$ cat src/rtl/sdi_key_loader_pkg.sv
// Shared constants for the SDI key loader: bus width, opcodes, segment types
// and the loader FSM encoding.
package sdi_key_loader_pkg;

    localparam int SDI_BUSW = 32;

    localparam logic [3:0] OP_LDKEY = 4'h4;
    localparam logic [3:0] SEG_KEY  = 4'hC;

    typedef enum logic [1:0] {
        S_INSTR  = 2'd0,
        S_HDR    = 2'd1,
        S_DATA   = 2'd2,
        S_COMMIT = 2'd3
    } state_t;

endpackage

$ cat src/rtl/sdi_key_loader.sv
// SDI key receiver: parses LDKEY + KEY header, assembles the masked key shares
// into a register bank and commits them to the tweak-key load path.
module sdi_key_loader
    import sdi_key_loader_pkg::*;
#(
    parameter int BUSW     = SDI_BUSW,
    parameter int SHARES   = 2,
    parameter int KEYBYTES = 16
) (
    input  logic                        clk,
    input  logic                        rst,
    input  logic [BUSW-1:0]             sdi_data,
    input  logic                        sdi_valid,
    output logic                        sdi_ready,
    input  logic                        key_lock,
    output logic [8*KEYBYTES*SHARES-1:0] key_data,
    output logic                        key_valid,
    output logic                        key_update,
    output logic                        key_err
);

    localparam int NW = KEYBYTES / 4;
    localparam int SW = (SHARES > 1) ? $clog2(SHARES) : 1;
    localparam int WW = (NW > 1) ? $clog2(NW) : 1;

    state_t                             state;
    logic [SW-1:0]                      share_idx;
    logic [WW-1:0]                      word_idx;
    logic [SHARES-1:0][NW-1:0][BUSW-1:0] key_words;
    logic                               accept;

    // Key word 0 sits in the top slot of each share, so the word index is reversed.
    assign key_data = key_words;
    assign accept   = sdi_valid && sdi_ready;

    always_comb begin
        sdi_ready = 1'b0;
        if (!rst) begin
            case (state)
                S_INSTR:       sdi_ready = !key_lock;
                S_HDR, S_DATA: sdi_ready = 1'b1;
                default:       sdi_ready = 1'b0;
            endcase
        end
    end

    always_ff @(posedge clk) begin
        if (rst) begin
            state      <= S_INSTR;
            share_idx  <= '0;
            word_idx   <= '0;
            key_words  <= '0;
            key_valid  <= 1'b0;
            key_update <= 1'b0;
            key_err    <= 1'b0;
        end else begin
            key_update <= 1'b0;
            key_err    <= 1'b0;
            case (state)
                S_INSTR: begin
                    if (accept) begin
                        if (sdi_data[31:28] == OP_LDKEY) begin
                            state     <= S_HDR;
                            key_valid <= 1'b0;
                        end else begin
                            key_err <= 1'b1;
                        end
                    end
                end
                S_HDR: begin
                    if (accept) begin
                        if (sdi_data[31:28] == SEG_KEY && sdi_data[15:0] == 16'(KEYBYTES)) begin
                            state     <= S_DATA;
                            share_idx <= '0;
                            word_idx  <= '0;
                        end else begin
                            state   <= S_INSTR;
                            key_err <= 1'b1;
                        end
                    end
                end
                S_DATA: begin
                    if (accept) begin
                        key_words[share_idx][WW'(NW-1) - word_idx] <= sdi_data;
                        if (share_idx == SW'(SHARES-1)) begin
                            share_idx <= '0;
                            if (word_idx == WW'(NW-1)) begin
                                state      <= S_COMMIT;
                                key_valid  <= 1'b1;
                                key_update <= 1'b1;
                            end else begin
                                word_idx <= word_idx + 1'b1;
                            end
                        end else begin
                            share_idx <= share_idx + 1'b1;
                        end
                    end
                end
                default: state <= S_INSTR;
            endcase
        end
    end

endmodule

$ cat config.mk
export PLATFORM = ihp-sg13g2
export DESIGN_NAME = sdi_key_loader
export DESIGN_NICKNAME = d
export VERILOG_FILES = /design/src/rtl/sdi_key_loader_pkg.sv /design/src/rtl/sdi_key_loader.sv
export SDC_FILE = /design/constraint.sdc
export NUM_CORES = 1
export LEC_CHECK = 0
export BUFFER_PORTS_ARGS = -buffer_cell sg13g2_buf_2
export CAP_MARGIN = 40
export CORE_UTILIZATION = 45
export DETAILED_ROUTE_END_ITERATION = 12
export PLACE_DENSITY_LB_ADDON = 0.15
export SYNTH_ARGS = -nofsm -noshare
export SYNTH_HDL_FRONTEND = slang
export SYNTH_SLANG_ARGS = --single-unit
$ cat constraint.sdc
create_clock -name clk -period 3.3 [get_ports clk]
set_input_delay 0.66 -clock clk [delete_from_list [all_inputs] [get_ports clk]]
set_output_delay 0.66 -clock clk [all_outputs]
set_load 0.01 [all_outputs]
==> results of run 1 <==
## cell usage in the layout (no fill, tap or decap), drive strengths merged
| master | n |
|---|---|
| nand4 | 2 |
| nor2b | 4 |
| nand3 | 4 |
| or3 | 1 |
| and4 | 2 |
| inv | 7 |
| nor4 | 4 |
| or2 | 1 |
| a22oi | 1 |
| o21ai | 3 |
| a21oi | 261 |
| a221oi | 2 |
| and3 | 1 |
| dfrbpq | 264 |
| nor3 | 3 |
| nand2 | 522 |
| nand2b | 3 |
| a21o | 1 |
| nor2 | 13 |
| buf | 476 |
| and2 | 7 |
| tiehi | 264 |
## routing by layer
| layer | up-vias | wire, microns | GRT usage, % |
|---|---|---|---|
| Metal3 | 131 | 24700 | 17.3 |
| Metal4 | 0 | 938 | 0.170 |
| Metal1 | 5118 | - | - |
| Metal5 | - | 0 | 0 |
| Metal2 | 4611 | 28700 | 25.5 |
## cell usage after synthesis
cell / count / area [sq um]
buf_16: 3 / 136
or2_1: 1 / 9.07
nand2_1: 399 / 2900
inv_1: 6 / 32.7
a221oi_1: 2 / 29.0
a22oi_1: 1 / 10.8
a21oi_2: 120 / 1740
nor3_1: 2 / 18.1
nor3_2: 1 / 16.3
o21ai_1: 3 / 27.2
buf_4: 8 / 116
buf_8: 22 / 519
nand2b_1: 3 / 27.2
and2_1: 7 / 63.5
nor2b_1: 4 / 36.3
and4_1: 2 / 29.0
inv_4: 1 / 10.9
a21oi_1: 141 / 1280
nand4_1: 2 / 21.8
nor2_1: 13 / 94.3
tiehi: 1 / 7.26
nand3_1: 4 / 36.3
nor4_2: 2 / 43.5
buf_2: 19 / 172
a21o_1: 1 / 12.7
dfrbpq_1: 264 / 12900
buf_1: 73 / 530
and3_1: 1 / 12.7
nand2_2: 123 / 1340
nor4_1: 2 / 21.8
or3_1: 1 / 12.7
## logic make-up after synthesis
logic type,after synthesis,share of synthesized area (%)
simple gates,567,21.0
flops,264,58.2
compound gates,268,13.9
other cells,1,0.0326
buf+inv,132,6.82
## registers in the layout (all words and copies together) (netlist names)
| name | flops |
|---|---|
| key_valid | 1 |
| share_idx | 1 |
| key_data | 256 |
| key_update | 1 |
| key_err | 1 |
| word_idx | 2 |
| state | 2 |
## worst max-delay path: stages
cell,delay (ps)
buf_2,100
nand2b_1,210
nor4_2,360
and3_1,330
buf_1,270
buf_2,220
nand2_2,80
a21oi_2,70
## power by group
part | switching (uW) | internal [uW]
combinational | 131 | 25.4
clock | 981 | 1950
sequential | 0.263 | 4340
total | 1110 | 6310
## stage by stage
stage / power (uW) / cell area (sq um) / hold WS, ps
after floorplan: 4460 / 24100 / 303
after global placement: 4520 / 26300 / 286
after detailed placement: 4520 / 26300 / 290
after CTS: 7450 / 28300 / 298
after global routing: 7580 / 28300 / 310
final: 7430 / 28300 / 296
## final timing paths
check	from	to	slack (ps)	cells past startpoint
max	rst	key_data[22]$_SDFFE_PP0P_	1180	8
min	key_data[120]$_SDFFE_PP0P_	key_data[120]$_SDFFE_PP0P_	300	2
max reg2reg	state[1]$_SDFFE_PP0P_	key_data[156]$_SDFFE_PP0P_	1550	9
min reg2reg	key_data[120]$_SDFFE_PP0P_	key_data[120]$_SDFFE_PP0P_	300	2
## layout make-up
type | count | area [sq um] | area share (%)
Inverter | 7 | 43.5 | 0.154
Clock buffer | 49 | 2030 | 7.15
Sequential cell | 264 | 12900 | 45.6
Timing Repair Buffer | 427 | 3640 | 12.9
Multi-Input combinational cell | 835 | 7780 | 27.4
Tie cell | 264 | 1920 | 6.76
==> Implementation_results.wiki, run 1 <==
{| class="wikitable"
! Metric !! Value
|-
| Outcome || finished, final reports clean
|-
| Final critical-path setup slack || roughly 1200 ps
|-
| I/O pin count || between 200 and 300
|-
| Final antenna-violating net count || 0
|-
| Layout Utilization || 58.3%
|-
| Die height || 257 microns
|-
| Cell count after synthesis || 1232
|-
| Critical path launch point type || input pin
|-
| Via/cell ratio || 5.34
|-
| Ratio of cells with drive above 1 in the final layout || 32.1%
|-
| Clock slew seen by the registers of the worst setup and hold paths || 30 ps
|-
| Area growth from synthesis to layout || 27.5%
|-
| Reported max-cap violation count || 0
|-
| Post-CTS setup buffer count || 0
|-
| Detailed-route DRC error count || 0
|-
| Actual slew at the worst max-slew pin || 393 ps
|-
| GRT Resource Usage Total || a little over a tenth
|-
| ANT cells || 0
|-
| Highest achievable clock rate || between 0.4 and 0.5 GHz
|-
| Type of destination of the critical path || flip-flop
|-
| Peak supply drop || 17.0 mV
|-
| Inserted tap cell count || 0
|-
| Net count reported at finish || 1877
|-
| Mean instance size in the synthesized netlist || 18.0 sq um
|-
| Count of placed standard cells in the final layout, fillers left out || around 1800
|-
| Endpoint required time on the critical path || 3470 ps
|-
| Seq cells post-synth || roughly 260
|-
| Area of the mapped netlist || about 22000 sq um
|-
| GPL Wtd Cong || 0.554
|-
| Post-detailed-routing wire length || 54300 microns
|-
| Number of setup violations in the final report || 0
|-
| Total negative slack for setup checks || 0 ps
|-
| Global-route wire length before repair || 79100 microns
|-
| Static power due to leakage || approximately 1.4 uW
|-
| Die outline area || 66200 sq um
|-
| Signal arrival time at the worst endpoint || 2290 ps
|-
| Initial Utilization || 45.7%
|-
| Ys Warns || 1
|-
| Root Driver || buf_8
|-
| Power per standard cell area || about 260 nW/um^2
|-
| Count of placed standard cells including taps || around 1800
|-
| Post-placement setup slack || 884 ps
|-
| Count of filler cells inserted in the layout || between 2000 and 3000
|-
| Final hold viol count || 0
|-
| Drt first pass iters || 5
|-
| Count of hold buffers inserted by post-cts repair || 0
|-
| Class of the most critical hold timing path || reg -> reg
|-
| Buffer depth of the longest clock path || 3
|-
| Rel. slew slack || 84.3%
|-
| Die Width || between 200 and 300 microns
|-
| CTS tree || done
|-
| Maximum number of pins on one net before global-route repair || 9
|-
| Number of standard-cell rows in the floorplan || 58
|-
| Later-pin clock latency in the skew report || 310 ps
|-
| PortBufs || between 200 and 300
|-
| Sink count of the clock tree || 264
|-
| Final slew viol count || 0
|-
| Antenna violations before repair || 0
|-
| Clock H-tree levels || 3
|-
| Initial DRC count || 438
|-
| Post-cts repair resize count || 0
|-
| Critical setup path kind || in -> reg
|-
| Detailed placement HPWL || 43000 microns
|-
| TritonCTS buffer count || 42
|-
| Minimum clock period || 2120 ps
|-
| Remaining Overflow, GRT || 0
|-
| Number of distinct library cell variants in the gate-level netlist after synthesis || 31
|-
| Via count of the first global-routing pass || between 10000 and 15000
|-
| RSZ-0062 raised after global routing || no
|-
| Register area share after synthesis || 58.2%
|-
| Routed wire length per instance || 29.4 microns
|-
| Area inside the core boundary || a little under 50000 sq um
|-
| CP Max Fanout || 8
|-
| Total vias in the final route || 9860
|-
| Number of max-fanout violations in the final report || 0
|-
| Final clock skew || 10.6 ps
|-
| Tcrit/Tclk final || 64.3%
|}
No activity file was read; power rests on OpenSTA's default activity.
==> inputs of run 2 (changes only) <==
- clock period: 3.3 -> 1.76 ns (I/O delays scaled with it)
==> run 2 against run 1 <==
Cell area increased by 1.8%; worst hold slack worse by 1.4 ps; worst setup slack worse by 810 ps; critical endpoint is now sdi_ready; power rose by 88%; count of clock-buffer cells in the layout did not move; largest cell class unchanged; core utilization up 1.1 points; clock skew barely moved; flip-flop and latch count stayed put; via count is essentially flat; global-route usage is 0.070 points higher.
==> Implementation_results.wiki, run 2 (same netlist as run 1, synthesis figures left out) <==
{| class="wikitable"
! Metric !! Value
|-
| Outcome || finished, final reports clean
|-
| Maximum number of pins on one net before global-route repair || 9 (unchanged)
|-
| RSZ-0062 raised after global routing || no
|-
| Critical setup path kind || reg -> out
|-
| Hold Path End || key_data[96]$_SDFFE_PP0P_
|-
| Critical hold path startpoint || key_data[96]$_SDFFE_PP0P_
|-
| Final slew viol count || 0 (unchanged)
|-
| Post-CTS setup buffer count || 0 (unchanged)
|-
| GR Layer Usage Metal4 || 0.0131% (-0.16 points)
|-
| Endpoint required time on the critical path || 1410 ps (-2060 ps)
|-
| I/O pin count || 296 (unchanged)
|-
| GRT Resource Usage Total || 10.6% (+0.070 points)
|-
| Flip-flop count of the largest register after layout || 256 (unchanged)
|-
| Global-route wire length before repair || 79500 microns (+0.53%)
|-
| Remaining Overflow, GRT || 0 (unchanged)
|-
| Ratio of cells with drive above 1 in the final layout || 34.1% (+2.0 points)
|-
| Rel. slew slack || 87.0% (+2.7 points)
|-
| Peak supply drop || 16.9 mV (-0.62%)
|-
| Setup slack of the most critical reg-to-reg path || 380 ps (-1170 ps)
|-
| Seq pwr share || 58.3% (about the same)
|-
| Part of the power in combinational logic || 2.1% (about the same)
|-
| Via count of the first global-routing pass || 10285 (+0.28%)
|-
| Initial DRC count || 518 (+18%)
|-
| Type of destination of the critical path || primary output
|-
| Power per standard cell area || 483 nW/um^2 (+84%)
|-
| Post-detailed-routing wire length || 54300 microns (about the same)
|-
| Via/cell ratio || 5.30 (-0.85%)
|-
| Hold Path Depth || 2 (unchanged)
|-
| Final hold viol count || 0 (unchanged)
|-
| Family of cells with the greatest summed delay on the critical path || flip-flops
|-
| Area post-placement || 26800 sq um (+2.0%)
|-
| Reg2Reg Capture Point || key_data[124]$_SDFFE_PP0P_
|-
| Die outline area || 66200 sq um (unchanged)
|-
| Detailed placement HPWL || 42900 microns (-0.15%)
|-
| Root Driver || buf_8
|-
| FF-to-FF Start || state[1]$_SDFFE_PP0P_
|-
| Critical path launch point type || flip-flop
|-
| Final antenna-violating net count || 0 (unchanged)
|-
| GRT Metal3 Usage || 17.6% (+0.34 points)
|-
| Highest achievable clock rate || 0.716 GHz
|-
| Initial Utilization || 45.7% (unchanged)
|-
| Number of standard-cell rows in the floorplan || 58 (unchanged)
|-
| Routed wire length per instance || 29.2 microns (-0.82%)
|-
| Tcrit/Tclk final || 79.3%
|-
| Total vias in the final route || 9861 (+0.010%)
|-
| Later-pin clock latency in the skew report || 310 ps (about the same)
|-
| Reported max-cap violation count || 0 (unchanged)
|-
| Antenna violations before repair || 0 (unchanged)
|-
| Part of the power in the clock network || 39.6% (about the same)
|-
| Most common library cell in the layout ignoring fill and taps || nand2_1
|-
| Post-cts repair resize count || 0 (unchanged)
|-
| Number of max-fanout violations in the final report || 0 (unchanged)
|-
| Detailed-route DRC error count || 0 (unchanged)
|-
| Sink count of the clock tree || 264 (unchanged)
|-
| PortBufs || 295 (unchanged)
|-
| Top library cells by usage in the layout, fill and taps aside || 399 x nand2_1, 309 x buf_2, 264 x dfrbpq_1, 264 x tiehi, 141 x a21oi_1
|-
| Class of the most critical hold timing path || reg -> reg
|-
| Gr busiest metal || Metal2
|-
| Signal arrival time at the worst endpoint || 1040 ps (-1250 ps)
|-
| Final clock skew || 10.5 ps (-0.161 ps)
|-
| ANT cells || 0 (unchanged)
|-
| Area occupied by multi-input gates || 7780 sq um (unchanged)
|-
| Clock slew seen by the registers of the worst setup and hold paths || 30 ps (about the same)
|-
| Post-Layout Inst Area || 28900 sq um (+1.8%)
|-
| Die Width || 257 microns (unchanged)
|-
| Reg2Reg Depth || 7 (-2)
|-
| Number of setup violations in the final report || 0 (unchanged)
|-
| Fraction of power spent switching nets || 15.1% (+0.097 points)
|-
| Internal Dissipation || 11800 uW (+88%)
|-
| Drt first pass iters || 5 (unchanged)
|-
| Inserted tap cell count || 0 (unchanged)
|-
| CTS tree || done
|-
| CP Max Fanout || 8 (unchanged)
|-
| Sequential cell area || 12900 sq um (unchanged)
|-
| Psw || 2100 uW (+89%)
|-
| Minimum clock period || 1400 ps
|-
| Total negative slack for setup checks || 0 ps (unchanged)
|-
| Crit path buf inv count || 1 (-2)
|-
| TritonCTS buffer count || 42 (unchanged)
|-
| Cell with the biggest individual delay on the critical path || dfrbpq_1
|-
| Cells along the critical path || nand2b_1 > o21ai_1 > nor2_1 > buf_2
|-
| Area growth from synthesis to layout || 29.8%
|-
| CP max stage delay || 280 ps (-80 ps)
|-
| Die height || 257 microns (unchanged)
|-
| Count of filler cells inserted in the layout || 2610 (-0.11%)
|-
| Metal2 Track Usage GR || 25.6% (+0.046 points)
|-
| Area inside the core boundary || 48600 sq um (unchanged)
|-
| Net count reported at finish || 1893 (+0.85%)
|-
| Buffer depth of the longest clock path || 3 (unchanged)
|-
| Actual slew at the worst max-slew pin || 325 ps (-67.7 ps)
|-
| Count of hold buffers inserted by post-cts repair || 0 (unchanged)
|-
| Clock H-tree levels || 3 (unchanged)
|-
| Static power due to leakage || 1.40 uW (-1.6%)
|-
| GPL Wtd Cong || 0.552 (-0.33%)
|}
-- run 2: cell count changes in the layout (fill, tap and decap cells not counted) --
| cell | delta |
|---|---|
| buf_1 | -26 |
| buf_2 | +13 |
| buf_4 | +11 |
| buf_8 | +18 |
-- run 2: worst max path at each step --
stage                            from                    endpoint  slack, ps  cells after the start
2_1_floorplan                     rst   key_data[14]$_SDFFE_PP0P_        330                      9
3_3_place_gp                      rst  key_data[208]$_SDFFE_PP0P_        100                      7
3_5_place_dp                      rst  key_data[119]$_SDFFE_PP0P_         80                      8
4_1_cts         state[0]$_SDFFE_PP0P_                   sdi_ready        360                      4
5_1_grt        share_idx$_SDFFE_PP0P_  key_data[148]$_SDFFE_PP0P_        250                      7
6_report        state[0]$_SDFFE_PP0P_                   sdi_ready        360                      4
-- run 2: layout make-up --
class                   instances  area share (%)
clock buffers                  49            7.02
inverters                       7           0.151
multi-input cells             835            27.0
flip-flops and latches        264            44.8
tie cells                     264            6.64
repair buffers                443            14.4
-- run 2: per-stage QoR --
step           utilization (%)  total power (uW)  std cells  setup WS, ps  hold WS [ps]
2_1_floorplan                -              8370       1495           330           303
3_3_place_gp              55.2              8480       1813          99.0           286
3_5_place_dp              55.2              8480       1813          76.3           290
4_1_cts                   59.3             14000       1862           364           276
5_1_grt                   59.3             14200       1862           253           275
6_report                  59.3             13900       1862           364           295
-- run 2: tightest hold or removal path, delay by kind of cell (launching register included) --
family             cells  cell delay, ps
DFF                    1             170
and+or+nand+nor        1              30
AOI/OAI and AO/OA      1              50
-- run 2: layer usage --
metal	routed length (microns)	share of wire, %
Metal5	52	0.096
Metal4	729	1.3
Metal3	25000	46
Metal2	28500	52
-- run 2: power groups by stage --
| stage | sequential, uW | clock (uW) | combinational (uW) |
|---|---|---|---|
| 2_1_floorplan | 8200 | 0 | 173 |
| 3_3_place_gp | 8200 | 0 | 286 |
| 3_5_place_dp | 8200 | 0 | 286 |
| 4_1_cts | 8130 | 5560 | 287 |
| 5_1_grt | 8120 | 5790 | 332 |
| 6_report | 8130 | 5520 | 295 |
